### src/rtl/comp_pkg.sv
// Shared types and constants for the registered magnitude comparator.
package comp_pkg;

  // Default operand width for comparator instances.
  localparam int DEFAULT_WIDTH = 4;

  // One-hot compare result; all-zero only before the first capture.
  typedef struct packed {
    logic gt;
    logic lt;
    logic eq;
  } cmp_res_t;

  localparam cmp_res_t CMP_GT   = '{gt: 1'b1, lt: 1'b0, eq: 1'b0};
  localparam cmp_res_t CMP_LT   = '{gt: 1'b0, lt: 1'b1, eq: 1'b0};
  localparam cmp_res_t CMP_EQ   = '{gt: 1'b0, lt: 1'b0, eq: 1'b1};
  localparam cmp_res_t CMP_NONE = '{gt: 1'b0, lt: 1'b0, eq: 1'b0};

endpackage : comp_pkg

### src/rtl/comp_1bit.sv
// One slice of an MSB-first magnitude compare cascade. Once an upstream
// slice has decided gt or lt, the decision passes straight through;
// otherwise the local bit pair decides, and equal bits keep eq alive.
module comp_1bit (
  input  logic a,
  input  logic b,
  input  logic gt_in,
  input  logic lt_in,
  input  logic eq_in,
  output logic gt_out,
  output logic lt_out,
  output logic eq_out
);

  // Pass an upstream decision through, else resolve from this bit pair.
  always_comb begin
    gt_out = gt_in;
    lt_out = lt_in;
    eq_out = eq_in;
    if (!gt_in && !lt_in) begin
      if (a != b) begin
        gt_out = a;
        lt_out = b;
        eq_out = 1'b0;
      end
    end
  end

endmodule : comp_1bit

### src/rtl/comp_4_bit.sv
// Registered unsigned magnitude comparator built from a chain of 1-bit
// slices, MSB first, followed by a single output register stage.
//
// Handshake: no ready signal and no backpressure. Operands are taken on
// every rising edge where in_valid=1; out_valid is high for exactly the
// cycle after each capture. While in_valid=0, out_valid drops and
// gt/lt/eq hold the last captured result.
module comp_4_bit
  import comp_pkg::*;
#(
  parameter int WIDTH = DEFAULT_WIDTH
) (
  input  logic             clk,
  input  logic             rst,
  input  logic             in_valid,
  input  logic [WIDTH-1:0] a,
  input  logic [WIDTH-1:0] b,
  output logic             out_valid,
  output logic             gt,
  output logic             lt,
  output logic             eq
);

  // Cascade nets: index WIDTH is the seed, index 0 is the final result.
  logic [WIDTH:0] gt_c;
  logic [WIDTH:0] lt_c;
  logic [WIDTH:0] eq_c;

  cmp_res_t res_q;
  logic     valid_q;

  // Nothing decided yet at the MSB: start out equal.
  assign gt_c[WIDTH] = 1'b0;
  assign lt_c[WIDTH] = 1'b0;
  assign eq_c[WIDTH] = 1'b1;

  for (genvar i = WIDTH - 1; i >= 0; i--) begin : g_slice
    comp_1bit u_slice (
      .a      (a[i]),
      .b      (b[i]),
      .gt_in  (gt_c[i+1]),
      .lt_in  (lt_c[i+1]),
      .eq_in  (eq_c[i+1]),
      .gt_out (gt_c[i]),
      .lt_out (lt_c[i]),
      .eq_out (eq_c[i])
    );
  end

  // Capture the cascade result on valid input; hold it through idle cycles.
  always_ff @(posedge clk or posedge rst) begin
    if (rst) begin
      valid_q <= 1'b0;
      res_q   <= CMP_NONE;
    end else begin
      valid_q <= in_valid;
      if (in_valid) begin
        res_q <= '{gt: gt_c[0], lt: lt_c[0], eq: eq_c[0]};
      end
    end
  end

  assign out_valid = valid_q;
  assign gt        = res_q.gt;
  assign lt        = res_q.lt;
  assign eq        = res_q.eq;

endmodule : comp_4_bit

### config.mk
export PLATFORM = asap7
export DESIGN_NAME = comp_4_bit
export DESIGN_NICKNAME = d
export VERILOG_FILES = /design/src/rtl/comp_pkg.sv /design/src/rtl/comp_1bit.sv /design/src/rtl/comp_4_bit.sv
export SDC_FILE = /design/constraint.sdc
export NUM_CORES = 1
export LEC_CHECK = 0
export BUFFER_PORTS_ARGS = -buffer_cell BUFx4_ASAP7_75t_R
export CORE_AREA = 0.5 0.5 4.6 4.8
export CORNER = BC
export CTS_CLUSTER_SIZE = 10
export DETAILED_ROUTE_END_ITERATION = 7
export DIE_AREA = 0 0 5.1 5.3
export GPL_TIMING_DRIVEN = 0
export PLACE_DENSITY = 0.65
export SYNTH_ARGS = -nofsm -noshare
export SYNTH_HDL_FRONTEND = slang
export SYNTH_HIERARCHICAL = 1
export SYNTH_MINIMUM_KEEP_SIZE = 0
export SYNTH_SLANG_ARGS = --single-unit
### constraint.sdc
# times in ps, capacitances in fF
create_clock -name clk -period 240 [get_ports clk]
set_input_delay 72 -clock clk [delete_from_list [all_inputs] [get_ports clk]]
set_output_delay 72 -clock clk [all_outputs]
set_load 1 [all_outputs]
After elaboration in Yosys (flattened, before gate mapping)
Index checks and enable logic that the tools add are counted.
Storage, ports and cells
  flip-flop bits (word level): 4
  latch bits: 0
  memory bits (writable): 0
  memory bits (read-only): 0
  input port bits: 11
  word-level logic and storage cells: 38
  memories: 0
Cells by class
  add/sub/neg operators: 0
  multipliers: 0
  divide/modulo/power cells: 0
  $lt $le $gt $ge: 0
  equality and inequality tests: 4
  shift operators: 0
  muxes and demuxes: 21
  bitwise logic cells: 0
  reduce and logical (&&, ||, !) cells: 9
Operators by type and width (count)
  1-bit 2-to-1 mux: 21
  1-bit logical NOT: 6
  1-bit inequality test: 4
  1-bit logical AND: 3

Depth between registers and ports, before layout
Gate-level depths: netlist (run 1).
  depth in word-level cells: 11
  gate-level depth with buffers: 11
  depth with buffers taken out: 11

By module
The synthesis (run 1) kept the hierarchy.
Modules (own cells, without submodules)
  comp_1bit: instances 4, cells each 9, area an instance 1.006 sq um, sequential area each 0.000 sq um
  comp_4_bit: instances 1, cells each 20, area an instance 2.566 sq um, sequential area each 1.516 sq um

Least setup slack after synthesis (run 1)
OpenSTA, ideal clock, no wires.
  path type: in2reg
  start point: input b[3]
  end point: register res_q (netlist bit eq)
  arrival time: 202.4 ps
  data required time: 225.4 ps
  slack: 22.9 ps
  stages: 11
  path buffers: 0
  cell sequence: INVx1 -> AO31x2 -> INVx1 -> AO31x2 -> INVx1 -> AO31x2 -> OR2x2 -> OA21x2 -> INVx1 -> NAND2x1 -> OA21x2
Between the ends
  word-level cells in the longest chain between the ends: 11
  elaborated cells between the ends (all ways): 27
  those cells by class: eq/ne (1); mux (17); reduce/logical (9)
Ends and longest elaborated chain
  start, declared: RTL line comp_4_bit.sv:17  | input logic [WIDTH-1:0] b,
  1-bit inequality test: RTL line comp_1bit.sv:21  | if (a != b) begin
  1-bit 2-to-1 mux: RTL line comp_1bit.sv:21
  net gt_c[3]: RTL line comp_4_bit.sv:25  | logic [WIDTH:0] gt_c;
  1-bit logical NOT: RTL line comp_1bit.sv:20  | if (!gt_in && !lt_in) begin
  1-bit logical AND: RTL line comp_1bit.sv:20
  1-bit 2-to-1 mux: RTL line comp_1bit.sv:20
  net lt_c[2]: RTL line comp_4_bit.sv:26  | logic [WIDTH:0] lt_c;
  1-bit logical NOT: RTL line comp_1bit.sv:20
  1-bit logical AND: RTL line comp_1bit.sv:20
  1-bit 2-to-1 mux: RTL line comp_1bit.sv:20
  net gt_c[1]: RTL line comp_4_bit.sv:25
  1-bit logical NOT: RTL line comp_1bit.sv:20
  1-bit logical AND: RTL line comp_1bit.sv:20
  1-bit 2-to-1 mux: RTL line comp_1bit.sv:20
  net eq_c[0]: RTL line comp_4_bit.sv:27  | logic [WIDTH:0] eq_c;
  end signal, assigned: RTL line comp_4_bit.sv:58  | res_q <= '{gt: gt_c[0], lt: lt_c[0], eq: eq_c[0]};
  end, declared: RTL line comp_4_bit.sv:29  | cmp_res_t res_q;
The timed path passes the listed nets, and every way through them passes these cells.
A chain may end at the register's enable or synchronous reset.

Final worst setup path (run 1)
  start point: input a[3]
  end point: register res_q (netlist bit eq)
Between the ends
  word-level cells in the longest chain between the ends: 11
  elaborated cells between the ends (all ways): 27
  those cells by class: eq/ne (1); mux (17); reduce/logical (9)
Ends and longest elaborated chain
  start, declared: RTL line comp_4_bit.sv:16  | input logic [WIDTH-1:0] a,
  1-bit inequality test: RTL line comp_1bit.sv:21
  1-bit 2-to-1 mux: RTL line comp_1bit.sv:21
  net lt_c[3]: RTL line comp_4_bit.sv:26
  1-bit logical NOT: RTL line comp_1bit.sv:20
  1-bit logical AND: RTL line comp_1bit.sv:20
  1-bit 2-to-1 mux: RTL line comp_1bit.sv:20
  net gt_c[2]: RTL line comp_4_bit.sv:25
  1-bit logical NOT: RTL line comp_1bit.sv:20
  1-bit logical AND: RTL line comp_1bit.sv:20
  1-bit 2-to-1 mux: RTL line comp_1bit.sv:20
  net lt_c[1]: RTL line comp_4_bit.sv:26
  1-bit logical NOT: RTL line comp_1bit.sv:20
  1-bit logical AND: RTL line comp_1bit.sv:20
  1-bit 2-to-1 mux: RTL line comp_1bit.sv:20
  net eq_c[0]: RTL line comp_4_bit.sv:27
The timed path passes the listed nets, and every way through them passes these cells.

==> results of run 1 <==
[Yosys cell counts]
master,instances
TIEHIx1,1
OA21x2,7
DFFASRHQNx1,4
OR2x2,4
TIELOx1,1
NAND2x1,3
AO31x2,8
INVx2,3
INVx1,21
XNOR2x1,4
[worst reg2reg max path, stage by stage (launching register included)]
cell and delay [ps]:
DFFASRHQNx1 41, INVx2 8, OA21x2 15
[cells in the final DEF, fill, tap and decap left out]
master | synthesis | layout
INVx2 | 3 | 3
BUFx4 | 0 | 14
OA21x2 | 7 | 7
TIEHIx1 | 1 | 5
XNOR2x1 | 4 | 4
TIELOx1 | 1 | 6
OR2x2 | 4 | 4
INVx1 | 21 | 21
BUFx2 | 0 | 3
DFFASRHQNx1 | 4 | 4
NAND2x1 | 3 | 3
AO31x2 | 8 | 8
[worst max path at each step]
stage	slack, ps	endpoint	start	depth (start not counted)
finish	21	eq	a[3]	12
global route	15	eq	a[3]	12
CTS	21	eq	a[3]	12
detailed placement	-4	eq	a[3]	12
global placement	-3	eq	b[3]	12
floorplan	23	eq	b[3]	11
[sequential cells by signal (all words and copies together), names as in the netlist]
register,cells
eq,1
lt,1
out_valid,1
gt,1
[metrics by stage]
step                      util, %  cell area [um2]  std cells
after floorplan                 -             6.98         65
after global placement       56.6             9.29        109
after detailed placement     56.6             9.29        109
after CTS                    58.0             9.51        112
after global routing         58.0             9.51        112
final                        58.0             9.51        112
[metal layers]
metal	vias to the layer above	global-route usage, %	part of all wire [%]
M1	201	-	-
M2	219	9.56	35
M3	17	9.91	50
M4	9	1.24	7.1
M5	0	3.49	6.0
M6	0	0	0
M7	-	0	0
[power breakdown]
group / internal (mW) / switching [mW]
combinational: 0.0232 / 0.0181
sequential: 0.0246 / 0.00127
clock: 0.0164 / 0.00941
[cell type report]
cell class / count / area, um2
flip-flops and latches: 4 / 1.52
multi-input cells: 26 / 3.89
clock buffers: 3 / 0.219
tie cells: 11 / 0.481
fillers: 98 / 6.90
repair buffers: 14 / 1.43
inverters: 24 / 1.09
well taps: 30 / 0.875
[kinds of logic after synthesis]
kind of cell,share of synthesized area (%)
buf+inv,16.6
compound gates,39.2
simple gates,9.29
xor+xnor,10.6
flops,23.0
other cells,1.33
==> metrics.log, run 1 <==
[metrics] Post-Route Setup TNS: 0 ps
[metrics] main area contributors after synthesis: AO31x2 28%, DFFASRHQNx1 23%, INVx1 14%
[metrics] power per cell area: roughly 9800 nW/um2
[metrics] largest net degree at the start of global routing: 8
[metrics] M3 routed WL: approximately 42 um
[metrics] start point of the worst min-delay path: lt
[metrics] fmax: 4570 MHz
[metrics] Top-Level Pins: 15
[metrics] critical path cell sequence: BUFx4 -> INVx1 -> AO31x2 -> INVx1 -> AO31x2 -> INVx1 -> AO31x2 -> OR2x2 -> OA21x2 -> INVx1 -> NAND2x1 -> OA21x2
[metrics] mean number of vias per cell: 3.98
[metrics] sum of buffers and inverters on the critical path: 5
[metrics] Critical R2R Launch: eq
[metrics] count of pins over their slew limit: 0
[metrics] Setup violations, final: 0
[metrics] biggest area consumer among synthesized cells: AO31x2
[metrics] total power: 0.0930 mW
[metrics] number of sinks handled by clock tree synthesis: 4
[metrics] library cell contributing the largest single delay on the critical path: AO31x2
[metrics] most frequent CP cell: INVx1
[metrics] VDD IR-drop max: ~0.0021 V
[metrics] Final Hold Fails: 0
[metrics] number of CTS-inserted buffers: 3
[metrics] cell count of the worst reg-to-reg path: 2
[metrics] number of inserted diodes: 0
[metrics] R2R Path End: eq
[metrics] chip height: 5.30 um
[metrics] worst hold path type: flop to flop
[metrics] Chip Width: 5.10 um
[metrics] DP Worst Slack: -3.59 ps
[metrics] Yosys Warn Count: 36
[metrics] Clock Path Buffers: 2
[metrics] type of element capturing the critical path: flop
[metrics] full die area: 27.0 um2
[metrics] row count: 15
[metrics] required time of the critical path: 251 ps
[metrics] sequential fraction of the synthesis area: 23.0%
[metrics] wire length of the first global-routing pass: 162 um
[metrics] post-DP HPWL: 75.6 um
[metrics] area share of the largest cell type after synthesis: 28.3%
[metrics] latest clock arrival within the worst-skew pair: 25 ps
[metrics] unrepaired setup endpoints after global routing: false
[metrics] Syn-to-layout area delta: 44.3%
[metrics] CTS clk-pin slew, worst paths: between 6 and 7 ps
[metrics] DRT M2 WL: 29 um
[metrics] global-route congestion overflow total: 0
[metrics] final worst path period share: 91.1%
[metrics] Synth cell types: 10
[metrics] first drt pass iteration count: 1
[metrics] drt first-iter violations: 0
[metrics] number of violations of the max-capacitance limit: 0
[metrics] port buffer count: 14
[metrics] Hold Path Depth: 2
[metrics] final worst hold slack: 49.5 ps
[metrics] delay of the slowest critical-path stage: between 15 and 20 ps
[metrics] leakage power: 4.56 nW
[metrics] terminating pin of the worst hold path: lt
[metrics] result of the run: complete, no violations
[metrics] r2r setup slk: 162 ps
[metrics] final setup margin: ~21 ps
[metrics] CP max FO: 3
[metrics] hold-fix buffer count after cts: 0
[metrics] clock tree from TritonCTS: done
[metrics] flops & latches, synth: 4
[metrics] number of nets in the layout: 95
[metrics] relative slew slack: 92.7%
[metrics] clock root buffer: BUFx2
[metrics] number of standard cells after synthesis: between 50 and 60
[metrics] Routed M4 length: 6 um
[metrics] total global-route track usage: 4.95%
[metrics] kind of critical path: input pin to flop
[metrics] wire per inst: ~0.75 um
[metrics] Worst Setup Start Kind: input pin
[metrics] slew at the pin with the worst max-slew slack: 23.5 ps
[metrics] DRC violations left: 0
[metrics] initial standard-cell utilization of the core: around 40%
[metrics] DRT antenna net count: 0
[metrics] area inside the core boundary: 16.4 um2
[metrics] Post-Syn Area: 6.59 um2
[metrics] Synth Area per Inst: 0.118 um2
[metrics] Clock H-tree levels: 1
[metrics] detailed-route wire length: 84 um
[metrics] vias: 446
[metrics] CP top delay family: compound AO/OA/AOI/OAI gates
[metrics] final worst path period need: 219 ps
[metrics] number of global-route vias before repair: 464
[metrics] arrival time of data at the critical path endpoint: 229 ps
[metrics] Post CTS Setup Buffer Count: 0
[metrics] proportion of layout cells with a drive suffix above 1: 47.6%
[metrics] routability congestion estimate from global placement: 0.472
[metrics] CTS-repair resized insts: 0
[metrics] clk_skew: 0 ps
No activity file was read; power rests on OpenSTA's default activity.
==> run 2: changes to the inputs <==
- PLACE_DENSITY: 0.65 -> default
- SYNTH_HIERARCHICAL: 1 -> default
- SYNTH_MINIMUM_KEEP_SIZE: 0 -> default
- clock period: 240 -> 210 ps (I/O delays scaled with it)
==> run 2 against run 1 <==
Compared with the run above: setup slack better by 32 ps; cell count down 21%; clock-buffer cell count unchanged; non-clock buffer count unchanged; sequential cell count unchanged; core utilization down 11 points; critical path depth down 10; critical endpoint is now lt.
==> metrics.log, run 2 <==
[metrics] wire per inst: 0.818 um
[metrics] detailed-route wire length: 72 um
[metrics] DRC violations left: 0
[metrics] largest net degree at the start of global routing: 7
[metrics] Post-Syn Area: 5.00 um2
[metrics] Synth Area per Inst: 0.132 um2
[metrics] routability congestion estimate from global placement: around 0.47
[metrics] switching power of the nets: between 0.02 and 0.03 mW
[metrics] number of global-route vias before repair: 400
[metrics] flops & latches, synth: 4
[metrics] Clock Path Buffers: 2
[metrics] number of sinks handled by clock tree synthesis: 4
[metrics] Synth cell types: 18
[metrics] number of standard cells after synthesis: 38
[metrics] Final Hold Fails: 0
[metrics] standard cell area after detailed placement: 7.44 um2
[metrics] Clock H-tree levels: 1
[metrics] Chip Width: 5.10 um
[metrics] Finished Cell Area: roughly 7.7 um2
[metrics] number of nets in the layout: 71
[metrics] post-DP HPWL: around 70 um
[metrics] commonest non-fill, non-tap cell in the layout: BUFx4
[metrics] initial standard-cell utilization of the core: 30.5%
[metrics] Comb power frac: 38.9%
[metrics] Post-Route Setup TNS: 0 ps
[metrics] mean number of vias per cell: 4.28
[metrics] Top-Level Pins: 15
[metrics] number of violations of the max-capacitance limit: 0
[metrics] main area contributors after synthesis: DFFASRHQNx1 30%, INVx1 9.6%, OA31x2 8.7%
[metrics] CTS clk-pin slew, worst paths: between 6 and 7 ps
[metrics] share of power burned in the clock network: between 30% and 40%
[metrics] critical path cell sequence: INVx1 -> BUFx4
[metrics] net switching share of the total power: between 20% and 30%
[metrics] Post CTS Setup Buffer Count: 0
[metrics] leakage power: 3.45 nW
[metrics] CP top delay family: flip-flops
[metrics] global-route congestion overflow total: 0
[metrics] proportion of layout cells with a drive suffix above 1: 43.1%
[metrics] VDD IR-drop max: 0.00287 V
[metrics] Global Route M2 Usage: 7.70%
[metrics] result of the run: complete, no violations
[metrics] clock root buffer: BUFx2
[metrics] M3 Track Usage GR: under 10%
[metrics] Int Pwr: 0.0677 mW
[metrics] drt first-iter violations: 9
[metrics] first drt pass iteration count: 4
[metrics] Critical Path Stages: 2
[metrics] leading cell type by number of instances after synthesis: INVx1
[metrics] Yosys Warn Count: 1
[metrics] final worst path period need: 157 ps
[metrics] Reg power frac: ~30%
[metrics] number of CTS-inserted buffers: 3
[metrics] biggest area consumer among synthesized cells: DFFASRHQNx1
[metrics] worst hold path type: input pin to flop
[metrics] Hold Path Depth: 1
[metrics] busiest grt layer: M3
[metrics] chip height: 5.30 um
[metrics] Syn-to-layout area delta: 53.1%
[metrics] unrepaired setup endpoints after global routing: false
[metrics] relative slew slack: roughly 90%
[metrics] slew at the pin with the worst max-slew slack: 32.2 ps
[metrics] final worst hold slack: between 40 and 50 ps
[metrics] CTS-repair resized insts: 0
[metrics] clock tree from TritonCTS: done
[metrics] Worst Setup Start Kind: flop
[metrics] required time of the critical path: 147 ps
[metrics] count of pins over their slew limit: 0
[metrics] total global-route track usage: 4.21%
[metrics] Post-synth top flop: DFFASRHQNx1
[metrics] cell count of the worst reg-to-reg path: 3
[metrics] hold-fix buffer count after cts: 0
[metrics] fmax: 6360 MHz
[metrics] sum of buffers and inverters on the critical path: 2
[metrics] row count: 15
[metrics] latest clock arrival within the worst-skew pair: between 20 and 25 ps
[metrics] final worst path period share: 74.8%
[metrics] full die area: 27.0 um2
[metrics] number of inserted diodes: 0
[metrics] library cell contributing the largest single delay on the critical path: DFFASRHQNx1
[metrics] type of element capturing the critical path: output pin
[metrics] DRT antenna net count: 0
[metrics] r2r setup slk: 107 ps
[metrics] most used cells in the layout excluding fill and tap cells: 14 x BUFx4, 11 x INVx1, 4 x DFFASRHQNx1, 4 x TIEHIx1
[metrics] sequential fraction of the synthesis area: 30.3%
[metrics] CP max FO: 2
[metrics] most numerous cell types in the synthesized netlist: 11 x INVx1, 4 x DFFASRHQNx1, 3 x AND3x1
[metrics] clk_skew: 0 ps
[metrics] power per cell area: 12400 nW/um2
[metrics] global-route track usage on M4: 1.24%
[metrics] Setup violations, final: 0
[metrics] port buffer count: 14
[metrics] arrival time of data at the critical path endpoint: between 90 and 100 ps
[metrics] wire length of the first global-routing pass: 132 um
[metrics] area inside the core boundary: between 15 and 20 um2
[metrics] vias: 377
[metrics] delay of the slowest critical-path stage: 43 ps
[metrics] kind of critical path: flop to output pin
[metrics] area share of the largest cell type after synthesis: approximately 30%
[metrics] proportion of register bits with asynchronous set or reset after synthesis: 100%
[metrics] final design utilization: 46.7%
[run 2: path summary, 6_finish.rpt]
check	startpoint	endpoint
max in group asynchronous	rst	lt
worst min register to register	eq	eq
worst max-delay path	lt	lt
min in group asynchronous	rst	gt
worst min-delay path	in_valid	out_valid
worst max register to register	lt	lt
[run 2: layer usage]
layer / up-vias / wire (um)
M7: - / 0
M6: 0 / 0
M5: 0 / 4
M4: 8 / 7
M3: 19 / 36
M2: 188 / 24
M1: 162 / -
[run 2: cell type report]
cell class | count | area, um2
Inverter | 11 | 0.481
Multi-Input combinational cell | 22 | 2.96
Tie cell | 4 | 0.175
Tap cell | 30 | 0.875
Clock buffer | 3 | 0.219
Fill cell | 105 | 8.75
Sequential cell | 4 | 1.52
Timing Repair Buffer | 14 | 1.43
[run 2: power groups by stage]
stage	logic [mW]	clock network, mW	registers (mW)
final	0.0369	0.0296	0.0283
after CTS	0.0373	0.0301	0.0284
after floorplan	0.0213	0	0.0285
after global routing	0.0389	0.0310	0.0285
after global placement	0.0371	0	0.0287
after detailed placement	0.0373	0	0.0287
[run 2: worst reg2reg max path: stages, from the launching register on]
cell	delay, ps
DFFASRHQNx1	43
NAND2x1	13
AND3x1	18
AO22x1	16
[run 2: cell families (layout without fill, tap and decap cells)]
logic type / Yosys count / after routing / share of synthesized area [%]
compound gates: 11 / 11 / 33.8
xor+xnor: 3 / 3 / 9.91
other cells: 1 / 4 / 0.875
buf+inv: 11 / 28 / 9.62
flops: 4 / 4 / 30.3
simple gates: 8 / 8 / 15.5
[run 2: metrics by stage]
stage / total power, mW / std cells / setup WS, ps
2_1_floorplan: 0.0498 / 41 / 58.9
3_3_place_gp: 0.0658 / 85 / 37.8
3_5_place_dp: 0.0660 / 85 / 37.4
4_1_cts: 0.0958 / 88 / 52.0
5_1_grt: 0.0984 / 88 / 49.0
6_report: 0.0949 / 88 / 52.9
